--- config.mk ---
export PLATFORM = ihp-sg13g2
export DESIGN_NAME = mem_port_arbiter
export DESIGN_NICKNAME = d
export VERILOG_FILES = /design/src/rtl/mem_port_arbiter_pkg.sv /design/src/rtl/mem_arb_watchdog.sv /design/src/rtl/mem_port_arbiter.sv
export SDC_FILE = /design/constraint.sdc
export NUM_CORES = 1
export LEC_CHECK = 0
export BUFFER_PORTS_ARGS = -buffer_cell sg13g2_buf_2
export CORE_MARGIN = 17
export CORE_UTILIZATION = 50
export CTS_CLUSTER_DIAMETER = 200
export DETAILED_ROUTE_END_ITERATION = 7
export PLACE_DENSITY_LB_ADDON = 0.08
export SLEW_MARGIN = 10
export SYNTH_ARGS = -nofsm -noshare
export SYNTH_HDL_FRONTEND = slang
export SYNTH_HIERARCHICAL = 1
export SYNTH_SLANG_ARGS = --single-unit
--- constraint.sdc ---
create_clock -name clk -period 1.6 [get_ports clk]
set_input_delay 0.08 -clock clk [delete_from_list [all_inputs] [get_ports clk]]
set_output_delay 0.08 -clock clk [all_outputs]
set_load 0.02 [all_outputs]
--- src/rtl/mem_port_arbiter_pkg.sv ---
// Shared definitions for the fetch/data memory port arbiter.
// Holds the FSM state encoding and the last-grant constants used by round-robin.
// No logic lives here; types and constants only.
package mem_port_arbiter_pkg;

  typedef enum logic [1:0] {
    IDLE     = 2'd0,
    GRANT_IF = 2'd1,
    GRANT_D  = 2'd2,
    RESP     = 2'd3
  } arb_state_t;

  // Which requester owned the most recently completed memory transaction.
  typedef enum logic {
    GNT_IF = 1'b0,
    GNT_D  = 1'b1
  } grant_t;

endpackage

--- src/rtl/mem_arb_watchdog.sv ---
// Watchdog: counts consecutive cycles mem_req is high without mem_ack.
// Latency: timeout is combinational in the MAX_WAIT-th unanswered mem_req cycle.
// Backpressure: none; the counter clears whenever mem_req drops or mem_ack arrives.
module mem_arb_watchdog #(
  parameter int MAX_WAIT = 15
) (
  input  logic clk,
  input  logic reset,
  input  logic mem_req,
  input  logic mem_ack,
  output logic timeout
);

  localparam int CNT_W = $clog2(MAX_WAIT + 1);

  logic [CNT_W-1:0] cnt;

  // Count unanswered request cycles; restart on any ack or idle cycle.
  always_ff @(posedge clk or negedge reset) begin
    if (!reset) begin
      cnt <= '0;
    end else if (mem_req && !mem_ack) begin
      cnt <= cnt + 1'b1;
    end else begin
      cnt <= '0;
    end
  end

  // cnt holds the number of earlier unanswered cycles, so fire on MAX_WAIT-1.
  assign timeout = mem_req && !mem_ack && (cnt == CNT_W'(MAX_WAIT - 1));

endmodule

--- src/rtl/mem_port_arbiter.sv ---
// Round-robin arbiter sharing one memory port between instruction fetch and data access.
// Latency: 2 cycles minimum (grant edge, ack edge), ready pulses in the RESP cycle.
// Backpressure: holds mem_* until mem_ack; stall holds the core. Optional MEM_ARB_TIMEOUT_EN watchdog.
module mem_port_arbiter
  import mem_port_arbiter_pkg::*;
#(
  parameter int ADDR_W   = 32,
  parameter int DATA_W   = 32,
  parameter int MAX_WAIT = 15
) (
  input  logic              clk,
  input  logic              reset,
  input  logic              if_req,
  input  logic [ADDR_W-1:0] if_addr,
  output logic              if_ready,
  output logic [DATA_W-1:0] if_rdata,
  input  logic              d_req,
  input  logic              d_we,
  input  logic [ADDR_W-1:0] d_addr,
  input  logic [DATA_W-1:0] d_wdata,
  output logic              d_ready,
  output logic [DATA_W-1:0] d_rdata,
  output logic              mem_req,
  output logic              mem_we,
  output logic [ADDR_W-1:0] mem_addr,
  output logic [DATA_W-1:0] mem_wdata,
  input  logic              mem_ack,
  input  logic [DATA_W-1:0] mem_rdata,
  output logic              stall,
  output logic              err
);

  arb_state_t state;
  grant_t     last_grant;
  logic       timeout;
  logic       done;

`ifdef MEM_ARB_TIMEOUT_EN
  mem_arb_watchdog #(
    .MAX_WAIT(MAX_WAIT)
  ) u_watchdog (
    .clk    (clk),
    .reset  (reset),
    .mem_req(mem_req),
    .mem_ack(mem_ack),
    .timeout(timeout)
  );

  // Sticky error: set by any watchdog expiry, cleared only by reset.
  always_ff @(posedge clk or negedge reset) begin
    if (!reset) begin
      err <= 1'b0;
    end else if (timeout) begin
      err <= 1'b1;
    end
  end
`else
  assign timeout = 1'b0;
  assign err     = 1'b0;
`endif

  // A grant finishes on a real ack or, with the watchdog, on expiry (ack has priority).
  assign done = mem_ack || timeout;

  // Arbitration FSM with registered memory-side and requester-side outputs.
  always_ff @(posedge clk or negedge reset) begin
    if (!reset) begin
      state      <= IDLE;
      last_grant <= GNT_D;
      mem_req    <= 1'b0;
      mem_we     <= 1'b0;
      mem_addr   <= '0;
      mem_wdata  <= '0;
      if_ready   <= 1'b0;
      d_ready    <= 1'b0;
      if_rdata   <= '0;
      d_rdata    <= '0;
    end else begin
      if_ready <= 1'b0;
      d_ready  <= 1'b0;
      case (state)
        IDLE: begin
          // Fetch wins when alone, or on a tie when data went last.
          if (if_req && (!d_req || last_grant == GNT_D)) begin
            state     <= GRANT_IF;
            mem_req   <= 1'b1;
            mem_we    <= 1'b0;
            mem_addr  <= if_addr;
            mem_wdata <= '0;
          end else if (d_req) begin
            state     <= GRANT_D;
            mem_req   <= 1'b1;
            mem_we    <= d_we;
            mem_addr  <= d_addr;
            mem_wdata <= d_wdata;
          end
        end
        GRANT_IF: begin
          if (done) begin
            state      <= RESP;
            mem_req    <= 1'b0;
            last_grant <= GNT_IF;
            if_ready   <= 1'b1;
            if_rdata   <= mem_ack ? mem_rdata : '1;
          end
        end
        GRANT_D: begin
          if (done) begin
            state      <= RESP;
            mem_req    <= 1'b0;
            last_grant <= GNT_D;
            d_ready    <= 1'b1;
            if (!mem_ack) begin
              d_rdata <= '1;
            end else if (!mem_we) begin
              d_rdata <= mem_rdata;
            end
          end
        end
        RESP: begin
          state <= IDLE;
        end
        default: begin
          state <= IDLE;
        end
      endcase
    end
  end

  assign stall = (if_req & ~if_ready) | (d_req & ~d_ready);

endmodule

==> reports/results.ini, run 1 <==
[critical_path]
cp_max_fo=8
worstPathCellList=nand3b_1 > buf_1 > mux2_1
path_class=register to register
slowest_stage=nand3b_1
worstPathRequired_ps=1850
arrival_ps=1420
cp_slowest_stage_delay_ps=370
crit_path_start_kind=register
endpoint_kind=register

[finish]
drive_gt1_frac=0.333
area_growth_syn_to_layout_pct=50.8
final_nets=1131
final_area_um2=17100
diodes=0
final.fill_count=833
stdcell_count=1002

[grt]
overflow=0
grtUsageTotal=0.116
grt_pass1_wl_um=45100
grt_pass1_vias=6226
grt_start_max_net_pins=17
antenna_found_initial=0

[logic_synthesis]
netlist_area_um2=11300
synth_area_leader_cell=dfrbpq_1
ys_ff_latch=135
synth_ff_type=dfrbpq_1
synth.distinct_cells=21
ys_seq_area_frac=0.584
yosys_warnings=3
synth_top_cell_area_share=0.584
synth_fp_nets=672
ys_top_cells_by_area=dfrbpq_1 (58%), mux2_1 (15%), a21oi_1 (7.9%)
yosys-top-cells-count=dfrbpq_1 (135), a21oi_1 (99), mux2_1 (95), inv_1 (37), o21ai_1 (35)
syn_area_per_cell_um2=21.1
synthCells=538
yosysMostFrequentCell=dfrbpq_1

[floorplanning]
start_util=0.512
die-area_um2=34000
ios=268
rows=39
die_w_um=185
taps=0
die_y_um=185
coreArea_um2=22100

[power]
switchingPower_uw=4360
intPower_uw=12100
power_density_nw_per_um2=962
switching_share=0.265
seqPwrFrac=0.454
power_uw=16400
leakagePower_uw=0.498
peakVddDrop_uv=12500
power_frac_clock=0.256
power_frac_comb=0.291

[clocking]
root_buffer=buf_8
cts_tree=done
htree_levels=5
clock_sinks=135
clock_latency_ps=370
clockBufferDepth=3
cts.repair.resized=0
ctsHoldBuffers=97
cts.clk_slew.worst_paths_ps=30
cts_buffers=49
cts_setup_buffers=0

[drt]
antenna_left=0
vias=5748
drc=0
viasPerCell=5.74
drtPass1Iterations=4
drt-wirelength-per-cell_um=30.0
drt-total-wl_um=30100
drt_iter0_markers=405

[timing]
setup_viol=0
whs_ps=21.9
clock.fmax_mhz=851
maxSlewViolCount=0
hold_viol_final=0
worst_pin_slew_ps=380
rsz0062_at_grt=false
drv_fanout=1
fin_crit_ps=1180
slew_headroom=0.849
fin_crit_sh=0.734
fin_worst_skew_ps=11.3
timing.setup.tns_ps=0

[run]
maxCapViolations=0

[place]
hpwl_um=22600
port_buffers=266
gp_congestion=0.607
dpl_cell_area_um2=14000
place_inst=849

[worst_hold_path]
hp-class=primary input to register

[status]
violations=max-fanout violations
status=complete, but fails checks

==> cells by family after synthesis <==
family / Yosys count / synth area share
mux: 97 / 0.156
simple gates: 45 / 0.0370
other cells: 1 / 0.000641
flops: 135 / 0.584
buf+inv: 93 / 0.0735
compound gates: 167 / 0.149
==> cell type report <==
class | instances | area (µm²) | area share
Multi-Input combinational cell | 309 | 3880 | 0.227
Inverter | 37 | 201 | 0.0118
Clock buffer | 49 | 1500 | 0.0880
Tie cell | 1 | 7.26 | 0.000425
Clock inverter | 7 | 38.1 | 0.00223
Sequential cell | 135 | 6610 | 0.387
Timing Repair Buffer | 464 | 4840 | 0.284
==> final timing paths <==
check	start	to	slack, ps	cells after the start
setup / recovery	state[0]$_DFFE_PN0P_	if_rdata[6]$_DFFE_PN0P_	420	3
hold / removal	d_req	state[1]$_DFFE_PN0P_	20	3
setup reg to reg	state[0]$_DFFE_PN0P_	if_rdata[6]$_DFFE_PN0P_	420	3
hold reg to reg	mem_addr[15]$_DFFE_PN0P_	mem_addr[15]$_DFFE_PN0P_	280	2
max in group asynchronous	reset	mem_wdata[31]$_DFFE_PN0P_	1000	4
min in group asynchronous	reset	if_rdata[19]$_DFFE_PN0P_	90	2
==> flip-flops by register name, summed over array words and instances, names as in the netlist <==
| register | count |
|---|---|
| d_rdata | 32 |
| d_ready | 1 |
| if_rdata | 32 |
| if_ready | 1 |
| last_grant | 1 |
| mem_addr | 32 |
| mem_req | 1 |
| mem_wdata | 32 |
| mem_we | 1 |
| state | 2 |
==> cells in the final DEF (no fill, tap or decap), types with 2 or more instances in the layout <==
cell type	instances
buf_1	87
buf_2	272
buf_16	16
nand3b_1	2
dlygate4sd3_1	97
dfrbpq_1	135
a221oi_1	32
inv_1	44
buf_8	38
nand2b_1	3
o21ai_1	35
buf_4	3
and2_1	34
a21oi_1	99
mux2_2	2
mux2_1	95
nor2_2	2
==> power groups by stage <==
stage,sequential (µW),clock [µW],combinational (µW)
after floorplan,8170,0,1980
after global placement,7460,0,4560
after detailed placement,7490,0,4630
after CTS,7470,4210,4790
after global routing,7600,4390,5120
final,7460,4200,4780
==> per-layer routing <==
metal	vias to the layer above	track usage	wire length (µm)
Metal3	154	0.178	13000
Metal5	-	0	0
Metal2	2661	0.296	16300
Metal1	2933	-	-
Metal4	0	0.00473	794
==> metrics by stage <==
| step | utilization | worst slack [ps] |
|---|---|---|
| final | 0.771 | 425 |
| after global routing | 0.771 | 373 |
| after CTS | 0.771 | 428 |
| after detailed placement | 0.630 | 446 |
| after global placement | 0.630 | 480 |
| after floorplan | - | 622 |
==> worst max-delay path, delay by kind of cell, from the launching register on <==
kind,cells,cell delay [ps]
buffers and inverters,1,270
and+or+nand+nor,1,370
muxes,1,180
DFF,1,250
Power figures use the tool's default switching activity.
==> run 2, diff against run 1 <==
Settings changed: ABC_AREA set to 1, CORE_UTILIZATION 50 to 44.
Clock period 1.6 ns to 1.05 ns, I/O delays scaled along.
==> run 2 against run 1 <==
  * The flow still finishes with violations (max-fanout violations)
  * Power is 47% higher
  * Critical path depth is 4 higher
  * Final cell count is 11% higher
  * Final area is 0.37% lower
  * Sequential power is 47% higher
  * Clock-buffer cell count stayed put
  * Sequential share of layout area is 0.16 points higher
  * Clock skew is 6.0 ps lower
  * Setup slack worse by 370 ps
  * Synthesized area is 6.3% lower
  * Non-clock buffer count is 31 higher
  * First-iteration DRC count is 3.0% higher
==> reports/results.ini, run 2 <==
[clocking]
htree_levels=5
clockBufferDepth=3
root_buffer=buf_8
clock_latency_ps=360
cts_tree=done
cts_buffers=49
cts.clk_slew.worst_paths_ps=30
clock_sinks=135

[timing]
setup_viol=0
fin_crit_ps=991
clock.fmax_mhz=1010
fin_crit_sh=0.944
maxSlewViolCount=0
fin_ws_ps=59.1
worst_pin_slew_ps=243
fin_worst_skew_ps=5.22
slew_headroom=0.903
hold_viol_final=0
drv_fanout=1

[drt]
metal4_length_um=1150
dr_wl_metal3_um=12500
wl_metal2_um=16300
antenna_left=0
drt_iter0_markers=417
drc=0
drt-total-wl_um=30000
drtPass1Iterations=4
viasPerCell=5.29
drt-wirelength-per-cell_um=27.0
vias=5880

[floorplanning]
die-area_um2=35900
rows=40
start_util=0.453
ios=268
die_y_um=189
taps=0
die_w_um=189
coreArea_um2=23400

[finish]
area_growth_syn_to_layout_pct=60.3
final.fill_count=990
final_area_um2=17000
drive_gt1_frac=0.339
final_nets=1240
diodes=0
layout.cells.most_common=buf_2
multi_input_area_um2=2940
register_area_um2=6620
final_cell_mix=buf_2 (303), dfrbpq_1 (134), dlygate4sd3_1 (131)

[critical_path]
endpoint_kind=register
slowest_stage=dfrbpq_1
cp-startpoint=state[1]$_DFFE_PN0P_
cp_slowest_stage_delay_ps=210
worstPathRequired_ps=1270
cp_common_cell=o21ai_1
path_class=register to register
worstPathCellList=nor2_2 > o21ai_1 > inv_4 > buf_8 > buf_1 > nand3_1 > o21ai_1
crit_path_start_kind=register
arrival_ps=1210
cp_max_fo=7
r2r-start=state[1]$_DFFE_PN0P_

[logic_synthesis]
netlist_area_um2=10600
muxShareOfSynthArea=0
synth.distinct_cells=21
synth_top_cell_area_share=0.623
yosys-top-cells-count=dfrbpq_1 (135), nand2_1 (107), o21ai_1 (101), inv_1 (69), a21oi_1 (64)
synth_area_leader_cell=dfrbpq_1
ys_top_cells_by_area=dfrbpq_1 (62%), o21ai_1 (8.6%), nand2_1 (7.3%)
synthCells=599
synth-simple-area-share=0.135
synth_comb_area_leader=compound AO/OA/AOI/OAI gates
synth-xor-area-share=0.00137
yosys_warnings=3
synth_ff_type=dfrbpq_1
syn_area_per_cell_um2=17.7
synth_compound_area_frac=0.141
synth_fp_nets=733
yosysMostFrequentCell=dfrbpq_1
ys_ff_latch=135
ys_seq_area_frac=0.623

[worst_hold_path]
hp-start=if_req
hp-class=primary input to register

[status]
status=complete, but fails checks
violations=max-fanout violations

[grt]
grt_pass1_wl_um=45000
grt_pass1_vias=6175
grtUsageTotal=0.110
grt_start_max_net_pins=17
antenna_found_initial=0
overflow=0

[power]
peakVddDrop_uv=18200
power_density_nw_per_um2=1420
leakagePower_uw=0.580

[run]
maxCapViolations=0

[place]
hpwl_um=21200
gp_congestion=0.578
port_buffers=266
place_ws_ps=17.9
dpl_cell_area_um2=13300

run 2: cells by family (layout without fill, tap and decap cells):
logic type | count (synthesis) | after routing
and+or+nand+nor | 184 | 184
AOI/OAI and AO/OA | 165 | 165
DFF | 135 | 135
buffers and inverters | 113 | 625
other | 1 | 1
xor gates and xnor gates | 1 | 1
run 2: routing by layer:
layer | share of wire | GRT usage
Metal3 | 0.42 | 0.162
Metal2 | 0.54 | 0.285
Metal4 | 0.039 | 0.00731
Metal5 | 0 | 0
run 2: where the power goes:
| part | internal (µW) | switching, µW | total [µW] |
|---|---|---|---|
| Combinational | 2790 | 3900 | 6690 |
| Clock | 4530 | 1840 | 6370 |
| Sequential | 10200 | 852 | 11000 |
run 2: through the flow:
step            util  hold slack (ps)  instances  TNS (ps)  total power (µW)
2_1_floorplan      -              150        599         0             14500
3_3_place_gp   0.566              223        921         0             17200
3_5_place_dp   0.567              229        922         0             17300
4_1_cts        0.724             16.1       1109         0             24100
5_1_grt        0.726             44.3       1111     -1.23             25200
6_report       0.726             25.2       1111         0             24100
run 2: timing repair:
action / in CTS / in global routing
endpoints found under the hold margin: 133 / 0
setup buffers: 0 / 2
setup endpoints to repair: 1 / 36
hold buffers: 131 / 0
gates resized for setup: 1 / 16
run 2: worst paths after layout:
kind / to / slack, ps / depth (start not counted)
hold reg to reg: if_rdata[29]$_DFFE_PN0P_ / 290 / 2
max in group asynchronous: if_rdata[6]$_DFFE_PN0P_ / 240 / 4
setup / recovery: mem_wdata[20]$_DFFE_PN0P_ / 60 / 7
hold / removal: state[0]$_DFFE_PN0P_ / 30 / 5
setup reg to reg: mem_wdata[20]$_DFFE_PN0P_ / 60 / 7
min in group asynchronous: d_rdata[22]$_DFFE_PN0P_ / 320 / 2
run 2: worst max-delay path: cells and delay by family (launching register included):
family / cells / cell delay, ps
and+or+nand+nor: 2 / 170
buffers and inverters: 3 / 300
AOI/OAI and AO/OA: 2 / 180
DFF: 1 / 210
run 2: final cells by class:
| cell class | count | area share |
|---|---|---|
| clock buffers | 49 | 0.0884 |
| repair buffers | 495 | 0.322 |
| clock inverters | 7 | 0.00224 |
| tie cells | 1 | 0.000426 |
| flip-flops and latches | 135 | 0.389 |
| inverters | 74 | 0.0251 |
| multi-input cells | 350 | 0.173 |
==> run 3, diff against run 2 <==
Settings changed: PLACE_DENSITY set to 0.78, PLACE_DENSITY_LB_ADDON 0.08 to unset.
==> run 3 against run 2 <==
  * The flow still finishes with violations (max-fanout violations)
  * Final cell count barely moved
  * Critical path depth unchanged
  * Maximum frequency is 3.8% lower
  * Highest routed layer is now Metal5
==> reports/results.ini, run 3 (synthesis gave the netlist of run 2 again) <==
[status]
status=complete, but fails checks
violations=max-fanout violations

[drt]
vias=6491
drt-wirelength-per-cell_um=30.6
antenna_left=0
metal4_length_um=2450
drt-total-wl_um=34000
dr_wl_metal3_um=14900
viasPerCell=5.84
drt_iter0_markers=464
wl_metal2_um=16600
drc=0
drtPass1Iterations=5
highest-signal-layer=Metal5

[grt]
antenna_found_initial=0
grt_pass1_vias=6424
overflow=0
grt_pass1_wl_um=48900
grtUsageTotal=0.121
grt_start_max_net_pins=17

[critical_path]
worstPathCellList=nor2_2 > o21ai_1 > inv_4 > buf_8 > buf_2 > nand3_1 > o21ai_1
arrival_ps=1260
worstPathRequired_ps=1280
cp_max_fo=8
endpoint_kind=register
cp_common_cell=o21ai_1
slowest_stage=dfrbpq_2
path_class=register to register
cp_slowest_stage_delay_ps=210
crit_path_start_kind=register

[finish]
final_cell_mix=buf_2 (302), dfrbpq_1 (134), dlygate4sd3_1 (131)
layout.cells.most_common=buf_2
final_area_um2=17000
area_growth_syn_to_layout_pct=60.5
final.fill_count=898
final_nets=1241
diodes=0
stdcell_count=1112
drive_gt1_frac=0.341

[floorplanning]
coreArea_um2=23400
rows=40
start_util=0.453
ios=268
taps=0
die-area_um2=35900
die_w_um=189
die_y_um=189

[timing]
drv_fanout=1
fin_crit_sh=0.981
timing.setup.tns_ps=0
rsz0062_at_grt=true
whs_ps=40.4
fin_crit_ps=1030
setup_viol=0
maxSlewViolCount=0
fin_worst_skew_ps=6.88
worst_pin_slew_ps=275
clock.fmax_mhz=971
hold_viol_final=0
slew_headroom=0.890

[clocking]
cts.clk_slew.worst_paths_ps=20
htree_levels=5
clock_latency_ps=360
cts_tree=done
cts_buffers=49
root_buffer=buf_8
clock_sinks=135
clockBufferDepth=3

[place]
place_inst=922
hpwl_um=20500
port_buffers=266
gp_congestion=0.564
dpl_cell_area_um2=13300

[power]
power_density_nw_per_um2=1440
leakagePower_uw=0.600
power_uw=24600
peakVddDrop_uv=16800

[worst_hold_path]
hp-class=primary input to register

[run]
maxCapViolations=0

## run 3: power by group
part | internal [µW] | switching [µW]
Combinational | 2820 | 4240
Sequential | 10200 | 883
Clock | 4530 | 1910
Total | 17500 | 7030
## run 3: layout make-up
cell class                      count  area (µm²)  share of cell area
Sequential cell                   135        6620               0.388
Timing Repair Buffer              496        5500               0.323
Multi-Input combinational cell    350        2950               0.173
Clock buffer                       49        1500              0.0883
Inverter                           74         423              0.0248
Clock inverter                      7        38.1             0.00224
Tie cell                            1        7.26            0.000426
## run 3: path summary, 6_finish.rpt
kind                                              from                        end  slack [ps]  depth (start not counted)
worst min register to register  d_rdata[5]$_DFFE_PN0P_     d_rdata[5]$_DFFE_PN0P_         280                          2
worst max-delay path              state[0]$_DFFE_PN0P_  mem_wdata[29]$_DFFE_PN0P_          20                          7
max in group asynchronous                        reset    mem_addr[2]$_DFFE_PN0P_         270                          5
worst min-delay path                            if_req       state[0]$_DFFE_PN0P_          40                          5
worst max register to register    state[0]$_DFFE_PN0P_  mem_wdata[29]$_DFFE_PN0P_          20                          7
min in group asynchronous                        reset   if_rdata[18]$_DFFE_PN0P_         340                          2
## run 3: timing repair
action | CTS | global route
hold buffers | 131 | 0
setup buffers | 0 | 3
endpoints found under the hold margin | 133 | 0
setup endpoints to repair | 0 | 92
resized for setup | 0 | 28
## run 3: stage by stage
step | util | setup slack, ps
floorplan | - | 175
global placement | 0.565 | 36.3
detailed placement | 0.565 | 29.9
CTS | 0.722 | 0.237
global route | 0.727 | -51.8
finish | 0.727 | 20.3
## run 3: critical path, delay by kind of cell (launching register included)
kind / cells / cell delay, ps
simple gates: 2 / 210
buf+inv: 3 / 300
flops: 1 / 210
compound gates: 2 / 180
## run 3: metal layers
| metal | up-vias | global-route usage |
|---|---|---|
| Metal2 | 3075 | 0.299 |
| Metal5 | - | 0.000194 |
| Metal1 | 3061 | - |
| Metal3 | 338 | 0.188 |
| Metal4 | 17 | 0.0121 |
